The PDK used here is ASAP7 with modified .lib files: the timing, capacitance and power values were changed, while the .lef, .gds and wire RC files are unchanged. All results below are for the modified .lib, and differ from what the original PDK gives.

--- config.mk ---
export PLATFORM = asap7
export DESIGN_NAME = demux32bits_skid
export DESIGN_NICKNAME = d
export VERILOG_FILES = /design/src/rtl/cpu_pkg.sv /design/src/rtl/entry_reg.sv /design/src/rtl/demux32bits_skid.sv
export SDC_FILE = /design/constraint.sdc
export NUM_CORES = 1
export LEC_CHECK = 0
export BUFFER_PORTS_ARGS = -buffer_cell BUFx4_ASAP7_75t_R
export CAP_MARGIN = 20
export CORE_ASPECT_RATIO = 1.4
export CORE_UTILIZATION = 50
export CORNER = TC
export DETAILED_ROUTE_END_ITERATION = 8
export PLACE_DENSITY_LB_ADDON = 0.08
export SLEW_MARGIN = 20
export SYNTH_ARGS = -nofsm -noshare
export SYNTH_HDL_FRONTEND = slang
export SYNTH_SLANG_ARGS = --single-unit
export TC_NLDM_LIB_FILES = /design/modified/asap7sc7p5t_AO_RVT_TT_nldm_211120.lib /design/modified/asap7sc7p5t_INVBUF_RVT_TT_nldm_220122.lib /design/modified/asap7sc7p5t_OA_RVT_TT_nldm_211120.lib /design/modified/asap7sc7p5t_SIMPLE_RVT_TT_nldm_211120.lib /design/modified/asap7sc7p5t_SEQ_RVT_TT_nldm_220123.lib
--- constraint.sdc ---
# times in ps, capacitances in fF
create_clock -name clk -period 340 [get_ports clk]
set_input_delay 68 -clock clk [delete_from_list [all_inputs] [get_ports clk]]
set_output_delay 68 -clock clk [all_outputs]
set_load 0.5 [all_outputs]
--- src/rtl/cpu_pkg.sv ---
// Shared datapath constants: word width, skid-buffer state encoding and
// destination codes for the 1-to-2 steering buffer.
package cpu_pkg;

  localparam int WORD_W = 32;

  localparam logic [1:0] EMPTY = 2'd0;
  localparam logic [1:0] ONE   = 2'd1;
  localparam logic [1:0] FULL  = 2'd2;

  localparam logic DEST_A = 1'b0;
  localparam logic DEST_B = 1'b1;

endpackage

--- src/rtl/entry_reg.sv ---
// One skid-buffer slot: an enabled register with synchronous active-low clear.
module entry_reg #(
  parameter int W = 33
) (
  input  logic         clk,
  input  logic         rst_n,
  input  logic         en,
  input  logic [W-1:0] d,
  output logic [W-1:0] q
);

  // NOTE: sequential state uses non-blocking assignments so every flop
  // samples the pre-edge value of its inputs, independent of block order.
  // NOTE: the storage is cleared on reset even though the state machine
  // already masks stale contents; it keeps the outputs free of old data.
  always_ff @(posedge clk) begin
    if (!rst_n)  q <= '0;
    else if (en) q <= d;
  end

endmodule

--- src/rtl/demux32bits_skid.sv ---
// Registered 1-to-2 steering buffer with two-entry skid storage; strict FIFO
// order across both destinations, registered in_ready toward the producer.
module demux32bits_skid
  import cpu_pkg::*;
#(
  parameter int WIDTH = WORD_W
) (
  input  logic             clk,
  input  logic             rst_n,
  input  logic [WIDTH-1:0] In,
  input  logic             sel,
  input  logic             in_valid,
  output logic             in_ready,
  input  logic             flush,
  output logic [WIDTH-1:0] OutA,
  output logic             valid_a,
  input  logic             ready_a,
  output logic [WIDTH-1:0] OutB,
  output logic             valid_b,
  input  logic             ready_b
);

  logic [1:0]     state, state_nxt;
  logic           head_en, tail_en;
  logic [WIDTH:0] head_d, head_q, tail_q;
  logic           head_vld, push, pop;

  // Entries are packed as {data, sel}.
  entry_reg #(.W(WIDTH + 1)) u_head (
    .clk  (clk),
    .rst_n(rst_n),
    .en   (head_en),
    .d    (head_d),
    .q    (head_q)
  );

  entry_reg #(.W(WIDTH + 1)) u_tail (
    .clk  (clk),
    .rst_n(rst_n),
    .en   (tail_en),
    .d    ({In, sel}),
    .q    (tail_q)
  );

  // Outputs depend only on the head slot and state, never on In/sel.
  assign head_vld = (state == ONE) || (state == FULL);
  assign valid_a  = head_vld && (head_q[0] == DEST_A);
  assign valid_b  = head_vld && (head_q[0] == DEST_B);
  assign OutA     = valid_a ? head_q[WIDTH:1] : '0;
  assign OutB     = valid_b ? head_q[WIDTH:1] : '0;

  assign push = in_valid && in_ready;
  assign pop  = (valid_a && ready_a) || (valid_b && ready_b);

  // NOTE: every signal driven here gets a default first, so no path through
  // the case leaves one unassigned and no latch is inferred.
  always_comb begin
    state_nxt = state;
    head_en   = 1'b0;
    tail_en   = 1'b0;
    head_d    = {In, sel};
    case (state)
      EMPTY: begin
        if (push) begin
          state_nxt = ONE;
          head_en   = 1'b1;
        end
      end
      ONE: begin
        if (push && pop) begin
          head_en = 1'b1;
        end else if (push) begin
          state_nxt = FULL;
          tail_en   = 1'b1;
        end else if (pop) begin
          state_nxt = EMPTY;
        end
      end
      FULL: begin
        if (pop) begin
          state_nxt = ONE;
          head_en   = 1'b1;
          head_d    = tail_q;
        end
      end
      default: state_nxt = EMPTY;
    endcase
    if (flush) begin
      state_nxt = EMPTY;
      head_en   = 1'b0;
      tail_en   = 1'b0;
    end
  end

  always_ff @(posedge clk) begin
    if (!rst_n) begin
      state    <= EMPTY;
      in_ready <= 1'b1;
    end else begin
      state    <= state_nxt;
      in_ready <= (state_nxt != FULL);
    end
  end

endmodule

--- asap7_excerpts/config.mk ---
# Excerpt of asap7/config.mk
# The design's config.mk overrides what is set with ?=.
export DONT_USE_CELLS          = *x1p*_ASAP7* *xp*_ASAP7*
export DONT_USE_CELLS          += SDF* ICG*
export IO_PLACER_H             ?= M4
export IO_PLACER_V             ?= M5
export PLACE_DENSITY ?= 0.60
export MIN_ROUTING_LAYER       ?= M2
export MIN_CLK_ROUTING_LAYER   ?= M4
export MAX_ROUTING_LAYER       ?= M7
--- asap7_excerpts/tech.lef ---
# Excerpt of asap7/lef/asap7_tech_1x_201209.lef
LAYER M2
  TYPE ROUTING ;
  DIRECTION HORIZONTAL ;
  WIDTH 0.018 ;
  PITCH 0.045 0.036 ;
END M2
LAYER M3
  TYPE ROUTING ;
  DIRECTION VERTICAL ;
  PITCH 0.036 ;
  WIDTH 0.018 ;
END M3
LAYER M4
  TYPE ROUTING ;
  DIRECTION HORIZONTAL ;
  PITCH 0.048 ;
  WIDTH 0.024 ;
END M4
LAYER M5
  TYPE ROUTING ;
  DIRECTION VERTICAL ;
  PITCH 0.048 ;
  WIDTH 0.024 ;
END M5
LAYER M6
  TYPE ROUTING ;
  DIRECTION HORIZONTAL ;
  PITCH 0.064 ;
  WIDTH 0.032 ;
END M6
LAYER M7
  TYPE ROUTING ;
  DIRECTION VERTICAL ;
  PITCH 0.064 ;
  WIDTH 0.032 ;
  TYPE ROUTING ;
  DIRECTION VERTICAL ;
END M7
# Excerpt of asap7/lef/asap7sc7p5t_28_R_1x_220121a.lef
SITE asap7sc7p5t
  CLASS CORE ;
  SIZE 0.054 BY 0.270 ;
END asap7sc7p5t
--- asap7_excerpts/setRC.tcl ---
# Excerpt of asap7/setRC.tcl
# kohm/um and fF/um, for estimates until the routed wires are extracted.
set_layer_rc -layer M2 -resistance 4.62311E-02 -capacitance 1.84542E-01
set_layer_rc -layer M3 -resistance 3.63251E-02 -capacitance 1.53955E-01
set_layer_rc -layer M4 -resistance 2.03083E-02 -capacitance 1.89434E-01
set_layer_rc -layer M5 -resistance 1.93005E-02 -capacitance 1.71593E-01
set_layer_rc -layer M6 -resistance 1.18619E-02 -capacitance 1.76146E-01
set_layer_rc -layer M7 -resistance 1.25311E-02 -capacitance 1.47030E-01
set_wire_rc -signal -resistance 3.23151E-02 -capacitance 1.73323E-01
set_wire_rc -clock -resistance 5.13971E-02 -capacitance 1.44549E-01
--- asap7_excerpts/modified/cells.lib ---
/* modified .lib (not the original values) */
/* An excerpt, not the whole library; the values are the modified ones that the flow read. Cells:
   for some kinds of gate, the type with the most instances after synthesis of the first run. Some
   cells of the worst setup path after synthesis of the first run are included. Delay tables are
   given for some arcs of that path, cut to the rows and columns near its slews and loads. Of an
   arc's conditions, only those that set its delay on the path are kept. Further tables are
   examples, with their first few index points only. Units and nominal conditions, the same in each
   file, are given once. Everything else is left out. */
/* /design/modified/asap7sc7p5t_AO_RVT_TT_nldm_211120.lib (modified) */
library (asap7sc7p5t_AO_RVT_TT_nldm_211120) {
  delay_model : table_lookup;
  capacitive_load_unit (1,ff);
  leakage_power_unit : "1pW";
  time_unit : "1ps";
  voltage_unit : "1V";
  nom_voltage : 0.7;
  lu_table_template (delay_template_7x7_x1) {
    variable_1 : input_net_transition;
    variable_2 : total_output_net_capacitance;
  }
  cell (AO21x1_ASAP7_75t_R) {
    area : 0.08748;
    leakage_power () {
      value : 90.9998;
    }
    pin (Y) {
      direction : output;
      function : "(A1 * A2) + (B)";
      max_capacitance : 46.08;
      timing () {
        related_pin : "B";
        timing_sense : positive_unate;
        timing_type : combinational;
        when : "(!A1 * A2)";
        cell_fall (delay_template_7x7_x1) {
          index_1 ("5, 10");
          index_2 ("0.72, 1.44, 2.88");
          values ( \
            "19.3533, 22.1909, 27.0889", \
            "20.5143, 23.3522, 28.2473" \
          );
        }
      }
    }
    pin (A1) {
      direction : input;
      capacitance : 0.472621;
      rise_capacitance : 0.472621;
      fall_capacitance : 0.465357;
    }
    pin (A2) {
      direction : input;
      capacitance : 0.484517;
      rise_capacitance : 0.484517;
      fall_capacitance : 0.484168;
    }
    pin (B) {
      direction : input;
      capacitance : 0.485126;
      rise_capacitance : 0.479833;
      fall_capacitance : 0.485126;
    }
  }
}
/* /design/modified/asap7sc7p5t_INVBUF_RVT_TT_nldm_220122.lib (modified) */
library (asap7sc7p5t_INVBUF_RVT_TT_nldm_211120) {
  lu_table_template (delay_template_7x7_x1) {
    variable_1 : input_net_transition;
    variable_2 : total_output_net_capacitance;
  }
  cell (BUFx2_ASAP7_75t_R) {
    area : 0.0729;
    leakage_power () {
      value : 61.3917;
    }
    pin (Y) {
      direction : output;
      function : "A";
      max_capacitance : 92.16;
    }
    pin (A) {
      direction : input;
      capacitance : 0.544965;
      rise_capacitance : 0.544965;
      fall_capacitance : 0.544915;
    }
  }
  cell (BUFx3_ASAP7_75t_R) {
    area : 0.08748;
    pin (Y) {
      direction : output;
      function : "A";
      max_capacitance : 92.16;
      timing () {
        related_pin : "A";
        timing_sense : positive_unate;
        timing_type : combinational;
        cell_rise (delay_template_7x7_x1) {
          index_1 ("10, 20, 40");
          index_2 ("1.44, 2.88, 5.76");
          values ( \
            "16.7658, 19.113, 23.2474", \
            "19.9913, 22.3152, 26.4218", \
            "25.1146, 27.5076, 31.6829" \
          );
        }
      }
    }
    pin (A) {
      direction : input;
      capacitance : 0.642182;
      rise_capacitance : 0.642182;
      fall_capacitance : 0.642157;
    }
  }
  cell (INVx1_ASAP7_75t_R) {
    area : 0.04374;
    leakage_power () {
      value : 32.23;
    }
    pin (Y) {
      direction : output;
      function : "!A";
      max_capacitance : 46.08;
      timing () {
        related_pin : "A";
        timing_sense : negative_unate;
        timing_type : combinational;
        cell_rise (delay_template_7x7_x1) {
          index_1 ("5, 10, 20");
          index_2 ("0.72, 1.44");
          values ( \
            "3.93708, 5.60951", \
            "4.95864, 6.62106", \
            "6.60812, 8.7031" \
          );
        }
      }
    }
    pin (A) {
      direction : input;
      capacitance : 0.483544;
      rise_capacitance : 0.483544;
      fall_capacitance : 0.483325;
    }
  }
}
/* /design/modified/asap7sc7p5t_OA_RVT_TT_nldm_211120.lib (modified) */
library (asap7sc7p5t_OA_RVT_TT_nldm_211120) {
  lu_table_template (delay_template_7x7_x1) {
    variable_1 : input_net_transition;
    variable_2 : total_output_net_capacitance;
  }
  power_lut_template (power_template_7x7_x1) {
    variable_1 : input_transition_time;
    variable_2 : total_output_net_capacitance;
  }
  cell (OA211x2_ASAP7_75t_R) {
    area : 0.11664;
    leakage_power () {
      value : 123.588;
    }
    pin (Y) {
      direction : output;
      function : "(A1 * B * C) + (A2 * B * C)";
      max_capacitance : 92.16;
      timing () {
        related_pin : "B";
        timing_sense : positive_unate;
        timing_type : combinational;
        when : "(A1 * !A2 * C)";
        cell_rise (delay_template_7x7_x1) {
          index_1 ("10, 20");
          index_2 ("1.44, 2.88");
          values ( \
            "30.694, 35.2087", \
            "33.301, 37.8136" \
          );
        }
      }
      internal_power () {
        related_pin : "C";
        when : "(!A1 * A2 * B)";
        rise_power (power_template_7x7_x1) {
          index_1 ("5, 10, 20");
          index_2 ("1.44, 2.88");
          values ( \
            "0.310167, 0.320355", \
            "0.306918, 0.317336", \
            "0.304604, 0.314223" \
          );
        }
      }
    }
    pin (A1) {
      direction : input;
      capacitance : 0.356307;
      rise_capacitance : 0.35268;
      fall_capacitance : 0.356307;
    }
    pin (A2) {
      direction : input;
      capacitance : 0.377343;
      rise_capacitance : 0.377155;
      fall_capacitance : 0.377343;
    }
    pin (B) {
      direction : input;
      capacitance : 0.287483;
      rise_capacitance : 0.287483;
      fall_capacitance : 0.282911;
    }
    pin (C) {
      direction : input;
      capacitance : 0.295251;
      rise_capacitance : 0.295251;
      fall_capacitance : 0.288975;
    }
  }
}
/* /design/modified/asap7sc7p5t_SIMPLE_RVT_TT_nldm_211120.lib (modified) */
library (asap7sc7p5t_SIMPLE_RVT_TT_nldm_211120) {
  lu_table_template (delay_template_7x7_x1) {
    variable_1 : input_net_transition;
    variable_2 : total_output_net_capacitance;
  }
  power_lut_template (power_template_7x7_x1) {
    variable_1 : input_transition_time;
    variable_2 : total_output_net_capacitance;
  }
  cell (AND2x4_ASAP7_75t_R) {
    area : 0.1458;
    pin (Y) {
      direction : output;
      function : "(A * B)";
      max_capacitance : 184.32;
      timing () {
        related_pin : "B";
        timing_sense : positive_unate;
        timing_type : combinational;
        cell_fall (delay_template_7x7_x1) {
          index_1 ("5, 10, 20");
          index_2 ("2.88, 5.76");
          values ( \
            "11.5392, 13.4494", \
            "12.5705, 14.5017", \
            "14.8587, 16.7858" \
          );
        }
      }
    }
    pin (A) {
      direction : input;
      capacitance : 0.777343;
      rise_capacitance : 0.777343;
      fall_capacitance : 0.760106;
    }
    pin (B) {
      direction : input;
      capacitance : 0.749677;
      rise_capacitance : 0.748942;
      fall_capacitance : 0.749677;
    }
  }
  cell (AND3x1_ASAP7_75t_R) {
    area : 0.08748;
    leakage_power () {
      value : 74.5624;
    }
    pin (Y) {
      direction : output;
      function : "(A * B * C)";
      max_capacitance : 46.08;
    }
    pin (A) {
      direction : input;
      capacitance : 0.448214;
      rise_capacitance : 0.447718;
      fall_capacitance : 0.448214;
    }
    pin (B) {
      direction : input;
      capacitance : 0.420291;
      rise_capacitance : 0.420291;
      fall_capacitance : 0.411237;
    }
    pin (C) {
      direction : input;
      capacitance : 0.41974;
      rise_capacitance : 0.41974;
      fall_capacitance : 0.409851;
    }
  }
  cell (NAND2x1_ASAP7_75t_R) {
    area : 0.08748;
    leakage_power () {
      value : 36.4942;
    }
    pin (Y) {
      direction : output;
      function : "(!A) + (!B)";
      max_capacitance : 46.08;
      timing () {
        related_pin : "B";
        timing_sense : negative_unate;
        timing_type : combinational;
        cell_rise (delay_template_7x7_x1) {
          index_1 ("10, 20");
          index_2 ("0.72, 1.44");
          values ( \
            "8.6377, 11.1933", \
            "11.3121, 14.2629" \
          );
        }
      }
    }
    pin (A) {
      direction : input;
      capacitance : 0.881263;
      rise_capacitance : 0.881263;
      fall_capacitance : 0.849034;
    }
    pin (B) {
      direction : input;
      capacitance : 0.881395;
      rise_capacitance : 0.88007;
      fall_capacitance : 0.881395;
    }
  }
  cell (NOR2x1_ASAP7_75t_R) {
    area : 0.08748;
    leakage_power () {
      value : 43.4933;
    }
    pin (Y) {
      direction : output;
      function : "(!A * !B)";
      max_capacitance : 46.08;
      timing () {
        related_pin : "A";
        timing_sense : negative_unate;
        timing_type : combinational;
        cell_rise (delay_template_7x7_x1) {
          index_1 ("5, 10");
          index_2 ("0.72, 1.44");
          values ( \
            "10.2557, 13.356", \
            "11.9173, 15.042" \
          );
        }
      }
      internal_power () {
        related_pin : "B";
        rise_power (power_template_7x7_x1) {
          index_1 ("5, 10, 20");
          index_2 ("0.72, 1.44, 2.88");
          values ( \
            "0.228081, 0.232551, 0.235763", \
            "0.22085, 0.227728, 0.229636", \
            "0.215885, 0.21955, 0.223622" \
          );
        }
      }
    }
    pin (A) {
      direction : input;
      capacitance : 0.941278;
      rise_capacitance : 0.905918;
      fall_capacitance : 0.941278;
    }
    pin (B) {
      direction : input;
      capacitance : 0.956149;
      rise_capacitance : 0.956149;
      fall_capacitance : 0.953827;
    }
  }
  cell (OR3x1_ASAP7_75t_R) {
    area : 0.08748;
    leakage_power () {
      value : 35.5631;
    }
    pin (Y) {
      direction : output;
      function : "(A) + (B) + (C)";
      max_capacitance : 46.08;
    }
    pin (A) {
      direction : input;
      capacitance : 0.597424;
      rise_capacitance : 0.597424;
      fall_capacitance : 0.595306;
    }
    pin (B) {
      direction : input;
      capacitance : 0.558593;
      rise_capacitance : 0.54716;
      fall_capacitance : 0.558593;
    }
    pin (C) {
      direction : input;
      capacitance : 0.558881;
      rise_capacitance : 0.546383;
      fall_capacitance : 0.558881;
    }
  }
  cell (OR4x1_ASAP7_75t_R) {
    area : 0.10206;
    pin (Y) {
      direction : output;
      function : "(A) + (B) + (C) + (D)";
      max_capacitance : 46.08;
      timing () {
        related_pin : "C";
        timing_sense : positive_unate;
        timing_type : combinational;
        cell_fall (delay_template_7x7_x1) {
          index_1 ("5, 10, 20");
          index_2 ("2.88, 5.76");
          values ( \
            "28.4584, 35.1891", \
            "29.0968, 35.8279", \
            "30.3283, 37.0659" \
          );
        }
      }
    }
    pin (A) {
      direction : input;
      capacitance : 0.602137;
      rise_capacitance : 0.602137;
      fall_capacitance : 0.598423;
    }
    pin (B) {
      direction : input;
      capacitance : 0.557374;
      rise_capacitance : 0.546485;
      fall_capacitance : 0.557374;
    }
    pin (C) {
      direction : input;
      capacitance : 0.553255;
      rise_capacitance : 0.542399;
      fall_capacitance : 0.553255;
    }
    pin (D) {
      direction : input;
      capacitance : 0.572904;
      rise_capacitance : 0.56034;
      fall_capacitance : 0.572904;
    }
  }
  cell (XOR2x2_ASAP7_75t_R) {
    area : 0.16038;
    leakage_power () {
      value : 102.897;
    }
    pin (Y) {
      direction : output;
      function : "(A * !B) + (!A * B)";
      max_capacitance : 92.16;
      timing () {
        related_pin : "A";
        timing_sense : positive_unate;
        timing_type : combinational;
        when : "!B";
        cell_rise (delay_template_7x7_x1) {
          index_1 ("5, 10");
          index_2 ("1.44, 2.88");
          values ( \
            "22.3974, 26.1959", \
            "23.5703, 27.3662" \
          );
        }
      }
    }
    pin (A) {
      direction : input;
      capacitance : 0.893212;
      rise_capacitance : 0.813973;
      fall_capacitance : 0.893212;
    }
    pin (B) {
      direction : input;
      capacitance : 0.94287;
      rise_capacitance : 0.94287;
      fall_capacitance : 0.935407;
    }
  }
}
/* /design/modified/asap7sc7p5t_SEQ_RVT_TT_nldm_220123.lib (modified) */
library (asap7sc7p5t_SEQ_RVT_TT_nldm_220123) {
  lu_table_template (delay_template_7x7) {
    variable_1 : input_net_transition;
    variable_2 : total_output_net_capacitance;
  }
  power_lut_template (passive_power_template_7x1) {
    variable_1 : input_transition_time;
  }
  cell (DFFHQNx1_ASAP7_75t_R) {
    area : 0.2916;
    leakage_power () {
      value : 119.463;
    }
    pin (QN) {
      direction : output;
      function : "IQN";
      max_capacitance : 46.08;
      timing () {
        related_pin : "CLK";
        timing_sense : non_unate;
        timing_type : rising_edge;
        cell_rise (delay_template_7x7) {
          index_1 ("5, 10, 20");
          index_2 ("0.72, 1.44, 2.88");
          values ( \
            "42.6659, 47.1002, 54.3224", \
            "44.2363, 48.6756, 55.8993", \
            "47.2013, 51.642, 58.8648" \
          );
        }
      }
    }
    pin (CLK) {
      direction : input;
      capacitance : 0.474736;
      rise_capacitance : 0.474467;
      fall_capacitance : 0.474736;
      internal_power () {
        when : "(!D * !QN)";
        fall_power (passive_power_template_7x1) {
          index_1 ("5, 10");
          values ( \
            "1.06734, 1.06095" \
          );
        }
      }
    }
    pin (D) {
      direction : input;
      capacitance : 0.558822;
      rise_capacitance : 0.558822;
      fall_capacitance : 0.555706;
    }
    ff (IQN,IQNN) {
      clocked_on : "CLK";
      next_state : "!D";
    }
  }
}
The following results are with the modified .lib, not the original.
# Cells and area after synthesis of the first run, for the excerpt's cell types
[synth_cell_usage] cell_type="NOR2x1" n=97 area_um2=8.486
[synth_cell_usage] cell_type="DFFHQNx1" n=69 area_um2=20.120
[synth_cell_usage] cell_type="OA211x2" n=68 area_um2=7.932
[synth_cell_usage] cell_type="BUFx2" n=60 area_um2=4.374
[synth_cell_usage] cell_type="INVx1" n=44 area_um2=1.925
[synth_cell_usage] cell_type="NAND2x1" n=36 area_um2=3.149
[synth_cell_usage] cell_type="AO21x1" n=35 area_um2=3.062
[synth_cell_usage] cell_type="BUFx3" n=34 area_um2=2.974
[synth_cell_usage] cell_type="AND3x1" n=4 area_um2=0.350
[synth_cell_usage] cell_type="OR3x1" n=2 area_um2=0.175
[synth_cell_usage] cell_type="XOR2x2" n=1 area_um2=0.160
[synth_cell_usage] cell_type="AND2x4" n=1 area_um2=0.146
[synth_cell_usage] cell_type="OR4x1" n=1 area_um2=0.102
[synth_cell_usage] cell_type="types not in the excerpt (9)" n=50 area_um2=5.686
[synth_cell_usage] cell_type="all cells" n=502 area_um2=58.641

# Cell delays on the worst setup path before layout of the first run
# Ideal clock, no wire load.
[synth_launch] path_kind="input to register" port_arrival_ps=68.0
[synth_path_arcs] cell_type="AND2x4" pins="B -> Y" edges="fall -> fall" input_transition_ps=0.0 fanout=3 load_cap_fF=1.86 arc_delay_ps=9.8
[synth_path_arcs] cell_type="AO21x1" pins="B -> Y" edges="fall -> fall" input_transition_ps=5.6 fanout=1 load_cap_fF=1.23 arc_delay_ps=21.5
[synth_path_arcs] cell_type="BUFx6f" pins="A -> Y" edges="fall -> fall" input_transition_ps=12.3 fanout=10 load_cap_fF=6.93 arc_delay_ps=21.1
[synth_path_arcs] cell_type="OR4x1" pins="C -> Y" edges="fall -> fall" input_transition_ps=12.3 fanout=3 load_cap_fF=3.67 arc_delay_ps=31.2
[synth_path_arcs] cell_type="BUFx12f" pins="A -> Y" edges="fall -> fall" input_transition_ps=20.7 fanout=10 load_cap_fF=11.36 arc_delay_ps=23.6
[synth_path_arcs] cell_type="BUFx12f" pins="A -> Y" edges="fall -> fall" input_transition_ps=12.0 fanout=10 load_cap_fF=8.81 arc_delay_ps=19.7
[synth_path_arcs] cell_type="NAND2x1" pins="B -> Y" edges="fall -> rise" input_transition_ps=10.3 fanout=1 load_cap_fF=0.29 arc_delay_ps=7.2
[synth_path_arcs] cell_type="OA211x2" pins="B -> Y" edges="rise -> rise" input_transition_ps=10.9 fanout=1 load_cap_fF=0.64 arc_delay_ps=28.4
[synth_path_arcs] cell_type="BUFx3" pins="A -> Y" edges="rise -> rise" input_transition_ps=11.9 fanout=1 load_cap_fF=0.56 arc_delay_ps=15.9
[synth_capture] t_arrival_ps=246.5 required_time_ps=327.7 slack_ps=81.2

The following results are with the modified .lib, not the original.
==> impl_metrics.csv, run 1 <==
group,metric,value,unit
floorplanning,start_util,0.506,
place,gp_congestion,0.541,
sta,period_needed,326,ps
critical_path,path_class,"flip-flop to primary output",
place,io_buffers,105,
synthesis,synth.distinct_cells,22,
cts,clockBufferDepth,2,
global_routing,grt_overflow_total,0,
cts,h-tree-depth,3,
sta,drv_slew,0,
synthesis,synth_commonest_cells,"NOR2x1 (97), DFFHQNx1 (69), OA211x2 (68)",
global_routing,grt.total_usage,0.0835,
routing,vias,4038,
layout,fin_util,0.569,
cts,cts_tree,"done",
synthesis,yosys-top-cells-area,"DFFHQNx1 (34%), NOR2x1 (14%), OA211x2 (14%)",
place,dp_hpwl,741,um
routing,drc,0,
critical_path,arrival,258,ps
cts,cts_sinks,69,
floorplanning,die_h,14.8,um
floorplanning,coreArea,116,um^2
routing,dr_wl_m3,511,um
floorplanning,num_rows,47,
routing,m2_length,417,um
sta,setup-violations-final,0,
critical_path,crit_required,272,ps
routing,wl_per_cell,1.78,um
synthesis,syn-num-nets,541,
floorplanning,dieWidth,11.2,um
sta,max_slew_margin,0.692,
synthesis,postSynth.asyncResetShare,0,
routing,drt-total-wl,1110,um
cts,cts_hold_buf,0,
critical_path,cp_max_fo,32,
hold_path,min_path_type,"primary input to flip-flop",
sta,finalSetupTns,0,ps
synthesis,syn_area,58.6,um^2
power_and_ir_drop,vdd_drop_max,2.38,mV
synthesis,synth_seq_area_share,0.343,
routing,drt_iter0_markers,132,
synthesis,synth_top_area_share,0.343,
routing,first_pass_iters,3,
layout,fillers,677,
layout,diodes,0,
sta,worstMarginPinSlew,98.4,ps
status,status,"finished clean",
cts,path_clk_slew,21,ps
cts,cts_buffers,9,
power_and_ir_drop,powerDensity,10500,nW/um^2
synthesis,synth_top_flop_cell,"DFFHQNx1",
global_routing,grt_pass1_vias,3816,
sta,setup_slack,14.4,ps
sta,period_share,0.958,
power_and_ir_drop,finalPower,691,uW
layout,drive_above_1_share,0.448,
cts,root_buffer,"BUFx4",
sta,fin_skew,3.47,ps
synthesis,syn_avg_cell_area,0.117,um^2
global_routing,grt_pass1_wl,1780,um
routing,wl_m4,125,um
cts,clock_latency,60,ps
layout,num-nets-final,564,
sta,fmax,3070,MHz
place,pre_cts_slack,50.7,ps
run,maxCapViolCount,0,
sta,hold_viol_final,0,
global_routing,grt_max_degree,69,
sta,rsz0062_at_grt,"false",
synthesis,syn-instance-count,502,
floorplanning,top_level_ports,106,
power_and_ir_drop,total_leakage_power,0.0377,uW
critical_path,end_kind,"primary output",
critical_path,cp-start-kind,"flip-flop",
synthesis,synth.ff_latch_count,69,
routing,post_drt_via_cell_ratio,6.48,
layout,syn_to_final_growth,12.4,%
synthesis,yosys_warnings,1,
floorplanning,die_area,165,um^2
routing,drtAntennaViolNets,0,
synthesis,yosysMostFrequentCell,"NOR2x1",
synthesis,yosysTopAreaCell,"DFFHQNx1",
## per-stage QoR
| step | hold slack (ps) | area [um^2] | cells |
|---|---|---|---|
| 3_3_place_gp | 58.7 | 64.4 | 606 |
| 6_report | 32.3 | 65.9 | 623 |
| 4_1_cts | 31.0 | 65.8 | 622 |
| 2_1_floorplan | 56.0 | 58.6 | 502 |
| 5_1_grt | 30.6 | 65.9 | 623 |
| 3_5_place_dp | 59.3 | 64.4 | 606 |
## flip-flops by register name (all words and copies together), names as in the netlist
| name | flops |
|---|---|
| u_tail.q | 33 |
| state | 2 |
| u_head.q | 33 |
| in_ready | 1 |
## cell type report
| cell class | count | area [um^2] | share of cell area |
|---|---|---|---|
| multi-input combinational | 286 | 27.8 | 0.422 |
| sequential | 69 | 20.1 | 0.305 |
| timing repair buffer | 115 | 12.1 | 0.183 |
| tap | 94 | 2.74 | 0.0416 |
| inverter | 44 | 1.92 | 0.0292 |
| clock buffer | 9 | 0.919 | 0.0139 |
| clock inverter | 6 | 0.335 | 0.00509 |
## critical path, cell delays in order, from the launching register on
cell	delay, ps
DFFHQNx1	52
XOR2x2	43
NAND2x1	9
BUFx8	37
NOR2x1	18
BUFx4	26
## kinds of logic after synthesis
family                 count (synthesis)  synth area share
flip-flops                            69             0.343
AND/OR/NAND/NOR                      143             0.215
buffers and inverters                147             0.183
AO/OA/AOI/OAI                        142             0.257
XOR/XNOR                               1           0.00273
## metal layers
layer,track usage,part of all wire,up-vias
M7,0,0,-
M6,0,0,0
M5,0.0336,0.052,0
M4,0.0380,0.11,60
M3,0.162,0.46,230
M2,0.176,0.38,2121
M1,-,-,1627
## worst paths after layout
kind / from / endpoint / slack [ps] / cells after the start
worst max-delay path: state[0] / OutA[7] / 14 / 5
worst min-delay path: flush / state[1] / 32 / 3
worst max register to register: state[1] / u_head.q[16] / 57 / 7
worst min register to register: u_head.q[2] / u_head.q[2] / 59 / 3
## power by group
part           total, uW  switching (uW)  internal, uW
logic               82.1            30.0          52.1
registers            476            8.63           468
clock network        132            80.2          52.3
## layout by cell type (no fill, tap or decap), drive strengths merged
cell	n
BUF	124
NOR2	97
DFFHQN	69
OA211	68
INV	50
NAND2	36
OA21	36
AO21	35
AND3	4
OR3	2
AND2	2
XOR2	1
OR4	1
AOI21	1
AO221	1
OAI21	1
OR2	1
## timing repair
| action | in CTS | in global routing |
|---|---|---|
| resized for setup | 1 | 2 |
| setup buffers | 1 | 1 |
| pin swaps | 0 | 0 |
| setup endpoints to repair | 29 | 53 |
Power figures use the tool's default switching activity.
==> inputs of run 2 (changes only) <==
--- a/config.mk
+++ b/config.mk
@@ -8,10 +8,11 @@
 export BUFFER_PORTS_ARGS = -buffer_cell BUFx4_ASAP7_75t_R
 export CAP_MARGIN = 20
 export CORE_ASPECT_RATIO = 1.4
+export CORE_MARGIN = 0.5
 export CORE_UTILIZATION = 50
 export CORNER = TC
 export DETAILED_ROUTE_END_ITERATION = 8
-export PLACE_DENSITY_LB_ADDON = 0.08
+export PLACE_DENSITY = 0.73
 export SLEW_MARGIN = 20
 export SYNTH_ARGS = -nofsm -noshare
 export SYNTH_HDL_FRONTEND = slang
The following results are with the modified .lib, not the original.
==> impl_metrics.csv, run 2 (synthesis results as in run 1) <==
group,metric,value,unit
run,maxCapViolCount,0,
cts,cts_tree,"done",
routing,drt-total-wl,1060,um
sta,hold_ws,32.3,ps
floorplanning,dieWidth,10.2,um
critical_path,r2r_setup_slack,66,ps
cts,clockBufferDepth,2,
cts,root_buffer,"BUFx4",
sta,finalSetupTns,0,ps
place,dp_hpwl,682,um
sta,worstMarginPinSlew,107,ps
power_and_ir_drop,p_sw,120,uW
hold_path,min_from,"flush",
sta,fin_skew,3.34,ps
layout,fin_util,0.573,
floorplanning,coreArea,115,um^2
global_routing,grt_pass1_vias,3764,
layout,drive_above_1_share,0.445,
power_and_ir_drop,combinationalPowerShare,0.119,
routing,wl_per_cell,1.70,um
cts,clock_latency,61,ps
sta,fmax,3040,MHz
power_and_ir_drop,total_leakage_power,0.0376,uW
status,status,"finished clean",
critical_path,worstReg2RegEnd,"u_head.q[7]",
critical_path,arrival,261,ps
power_and_ir_drop,sw_frac_of_total,0.173,
critical_path,end_kind,"primary output",
sta,period_needed,329,ps
routing,drt_iter0_markers,105,
power_and_ir_drop,powerDensity,10500,nW/um^2
power_and_ir_drop,p_int,573,uW
global_routing,grt_max_degree,69,
sta,drv_slew,0,
cts,path_clk_slew,21,ps
sta,rsz0062_at_grt,"true",
critical_path,crit_required,272,ps
routing,drtAntennaViolNets,0,
cts,cts_buffers,9,
layout,syn_to_final_growth,12.4,%
cts,h-tree-depth,3,
hold_path,min_path_cells,3,
critical_path,rr_worst_depth,7,
routing,first_pass_iters,4,
cts,cts_hold_buf,0,
global_routing,grt_pass1_wl,1690,um
critical_path,cp-start-kind,"flip-flop",
floorplanning,num_rows,47,
global_routing,grt_overflow_total,0,
cts,cts_sinks,69,
hold_path,min_path_type,"primary input to flip-flop",
sta,setup-violations-final,0,
power_and_ir_drop,pwr-share-seq,0.687,
place,gp_congestion,0.558,
global_routing,grt.total_usage,0.0944,
layout,diodes,0,
place,pre_cts_slack,58.5,ps
layout,final_cell_mix,"BUFx4 (114), NOR2x1 (97), DFFHQNx1 (69), OA211x2 (68), INVx1 (48)",
critical_path,cp_max_fo,11,
sta,setup_slack,10.8,ps
routing,vias,4066,
critical_path,path_class,"flip-flop to primary output",
layout,final_common_cell,"BUFx4",
hold_path,holdPathEnd,"state[1]",
routing,drc,0,
sta,hold_viol_final,0,
layout,top_regs,"u_head.q (33), u_tail.q (33), state (2)",
power_and_ir_drop,vdd_drop_max,2.24,mV
sta,max_slew_margin,0.665,
critical_path,r2r-start,"state[1]",
routing,post_drt_via_cell_ratio,6.50,
floorplanning,die_area,140,um^2
floorplanning,start_util,0.509,
sta,period_share,0.968,
place,io_buffers,105,
layout,fillers,674,
layout,num-nets-final,566,
floorplanning,die_h,13.8,um
floorplanning,top_level_ports,106,
power_and_ir_drop,p_clk_frac,0.194,
run 2: metal layers:
layer | track usage | vias up | wire length [um]
M1 | - | 1632 | -
M2 | 0.208 | 2106 | 404
M7 | 0 | - | 0
M5 | 0.0385 | 0 | 43
M6 | 0 | 0 | 0
M4 | 0.0306 | 59 | 104
M3 | 0.185 | 269 | 511
run 2: worst max-delay path by stage:
stage	from	end	slack (ps)	cells past startpoint
after floorplan	ready_a	u_tail.q[19]	81	9
after global placement	ready_a	u_tail.q[19]	62	7
after detailed placement	state[0]	OutA[2]	58	5
after CTS	state[0]	OutA[2]	0.8	5
after global routing	state[1]	OutA[30]	-1	5
final	state[1]	OutA[23]	11	5
run 2: layout make-up:
| class | count | area (um^2) | share of cell area |
|---|---|---|---|
| clock buffer | 9 | 0.919 | 0.0139 |
| timing repair buffer | 117 | 12.1 | 0.183 |
| multi-input combinational | 286 | 27.8 | 0.422 |
| sequential | 69 | 20.1 | 0.305 |
| tap | 94 | 2.74 | 0.0416 |
| clock inverter | 7 | 0.365 | 0.00553 |
| inverter | 44 | 1.92 | 0.0292 |
run 2: per-stage QoR:
| step | power (uW) | instances | area, um^2 |
|---|---|---|---|
| after floorplan | 566 | 502 | 58.6 |
| after global placement | 575 | 608 | 64.3 |
| after detailed placement | 576 | 608 | 64.3 |
| after CTS | 694 | 624 | 65.6 |
| after global routing | 706 | 626 | 65.9 |
| final | 693 | 626 | 65.9 |
run 2: power groups by stage:
stage / Clock (uW) / Sequential, uW / Combinational [uW]
CTS: 136 / 476 / 81.7
floorplan: 0 / 494 / 72.5
global route: 143 / 476 / 86.1
finish: 134 / 476 / 82.6
global placement: 0 / 495 / 80.5
detailed placement: 0 / 495 / 81.3
run 2: timing repair:
action	CTS	global route
setup buffers	0	2
resized for setup	2	4
setup endpoints to repair	21	58
gates cloned	0	0
run 2: critical path: stages, from the launching register on:
cell	delay, ps
DFFHQNx1	60
XOR2x2	39
NAND2x1	16
BUFx3	35
NOR2x1	18
BUFx4	28
==> inputs of run 3 (changes only) <==
--- a/config.mk
+++ b/config.mk
@@ -7,12 +7,14 @@
 export LEC_CHECK = 0
 export BUFFER_PORTS_ARGS = -buffer_cell BUFx4_ASAP7_75t_R
 export CAP_MARGIN = 20
+export CELL_PAD_IN_SITES_DETAIL_PLACEMENT = 0
+export CELL_PAD_IN_SITES_GLOBAL_PLACEMENT = 1
 export CORE_ASPECT_RATIO = 1.4
 export CORE_MARGIN = 0.5
-export CORE_UTILIZATION = 50
+export CORE_UTILIZATION = 42
 export CORNER = TC
 export DETAILED_ROUTE_END_ITERATION = 8
-export PLACE_DENSITY = 0.73
+export PLACE_DENSITY = 0.79
 export SLEW_MARGIN = 20
 export SYNTH_ARGS = -nofsm -noshare
 export SYNTH_HDL_FRONTEND = slang
The following results are with the modified .lib, not the original.
==> impl_metrics.csv, run 3 (synthesis results as in run 1) <==
group,metric,value,unit
layout,syn_to_final_growth,13.7,%
place,dp_hpwl,726,um
critical_path,setup.worst_path.start,"state[1]",
floorplanning,die_h,15.0,um
run,maxCapViolCount,0,
sta,hold_viol_final,0,
floorplanning,num_rows,51,
power_and_ir_drop,combinationalPowerShare,0.116,
power_and_ir_drop,pwr-share-seq,0.664,
cts,clockBufferDepth,2,
cts,root_buffer,"BUFx4",
layout,num-nets-final,566,
sta,rsz0062_at_grt,"true",
layout,drive_above_1_share,0.451,
routing,wl_per_cell,1.72,um
layout,diodes,0,
global_routing,grt.total_usage,0.0830,
sta,fmax,3020,MHz
cts,cts_buffers,9,
critical_path,arrival,263,ps
cts,clock_latency,61,ps
hold_path,min_path_type,"primary input to flip-flop",
sta,period_needed,331,ps
critical_path,cp_max_fo,18,
power_and_ir_drop,p_clk_frac,0.221,
critical_path,worstPathCellList,"XOR2x2, NAND2x1, BUFx6f, NOR2x1, BUFx4",
critical_path,crit_required,272,ps
floorplanning,top_level_ports,106,
status,status,"finished clean",
sta,drv_slew,0,
global_routing,grt_max_degree,69,
routing,drc,0,
critical_path,cp-start-kind,"flip-flop",
sta,setup-violations-final,0,
power_and_ir_drop,p_int,593,uW
layout,fin_util,0.487,
sta,fin_skew,3.59,ps
critical_path,path_class,"flip-flop to primary output",
floorplanning,coreArea,137,um^2
global_routing,grt_overflow_total,0,
cts,cts_hold_buf,0,
floorplanning,die_area,165,um^2
critical_path,cp_slowest_cell,"DFFHQNx1",
routing,drtAntennaViolNets,0,
floorplanning,dieWidth,11.0,um
routing,post_drt_via_cell_ratio,6.35,
hold_path,min_from,"flush",
place,dpl_cell_area,64.6,um^2
global_routing,grt_pass1_vias,3883,
place,io_buffers,105,
routing,first_pass_iters,4,
sta,max_slew_margin,0.686,
power_and_ir_drop,total_leakage_power,0.0380,uW
layout,final_cell_mix,"BUFx4 (114), NOR2x1 (96), DFFHQNx1 (69), OA211x2 (68), INVx1 (46)",
routing,drt_iter0_markers,87,
layout,top_regs,"u_head.q (33), u_tail.q (33), state (2)",
sta,period_share,0.973,
cts,cts_sinks,69,
power_and_ir_drop,sw_frac_of_total,0.173,
sta,worstMarginPinSlew,101,ps
critical_path,end_kind,"primary output",
critical_path,cpPeakStageDelay,62,ps
floorplanning,start_util,0.429,
critical_path,r2r-start,"state[1]",
power_and_ir_drop,p_sw,124,uW
place,gp_congestion,0.538,
layout,final_common_cell,"BUFx4",
global_routing,grt_pass1_wl,1780,um
layout,final_area,66.7,um^2
routing,vias,4023,
power_and_ir_drop,powerDensity,10800,nW/um^2
routing,drt-total-wl,1090,um
power_and_ir_drop,vdd_drop_max,2.74,mV
cts,path_clk_slew,21,ps
cts,h-tree-depth,3,
cts,cts_tree,"done",
==> run 3: worst max-delay path: cells and delay by family (launching register included) <==
family	cells	cell delay [ps]
xor+xnor	1	39
buf+inv	2	60
simple gates	2	34
flops	1	62
==> run 3: repair_timing <==
item / CTS / global route
gates resized for setup: 3 / 10
setup buffers: 0 / 2
endpoints found under the setup margin: 36 / 62
gates cloned: 0 / 0
pin swaps: 0 / 1
==> run 3: path summary, 6_finish.rpt <==
check / slack [ps] / to / depth (start not counted)
setup / recovery: 9 / OutA[7] / 5
hold / removal: 32 / state[1] / 3
setup reg to reg: 70 / u_head.q[23] / 6
hold reg to reg: 61 / u_head.q[2] / 3
==> run 3: layer usage <==
| layer | wire (um) | vias to the layer above | GRT usage |
|---|---|---|---|
| M7 | 0 | - | 0 |
| M6 | 0 | 0 | 0 |
| M5 | 42 | 0 | 0.0343 |
| M4 | 77 | 62 | 0.0238 |
| M3 | 535 | 215 | 0.165 |
| M2 | 438 | 2114 | 0.182 |
| M1 | - | 1632 | - |
==> run 3: power groups by stage <==
stage	Combinational [uW]	Clock (uW)	Sequential [uW]
floorplan	72.5	0	494
global placement	80.9	0	495
detailed placement	81.6	0	495
CTS	82.0	162	476
global route	86.9	169	476
finish	82.9	158	476
==> run 3: through the flow <==
step / std cells / setup WS [ps] / power, uW / hold slack, ps / setup TNS (ps)
after floorplan: 502 / 81.2 / 566 / 56.0 / 0
after global placement: 616 / 58.4 / 575 / 59.2 / 0
after detailed placement: 616 / 56.8 / 576 / 59.8 / 0
after CTS: 632 / -0.488 / 720 / 30.7 / -1.66
after global routing: 634 / -3.61 / 732 / 28.5 / -17.8
final: 634 / 9.32 / 717 / 31.7 / 0
==> run 3: cell type report <==
class	count	area, um^2
Timing Repair Buffer	117	12.2
Inverter	44	1.92
Clock inverter	6	0.379
Fill cell	743	70.2
Tap cell	102	2.97
Multi-Input combinational cell	286	27.8
Clock buffer	10	1.24
Sequential cell	69	20.1
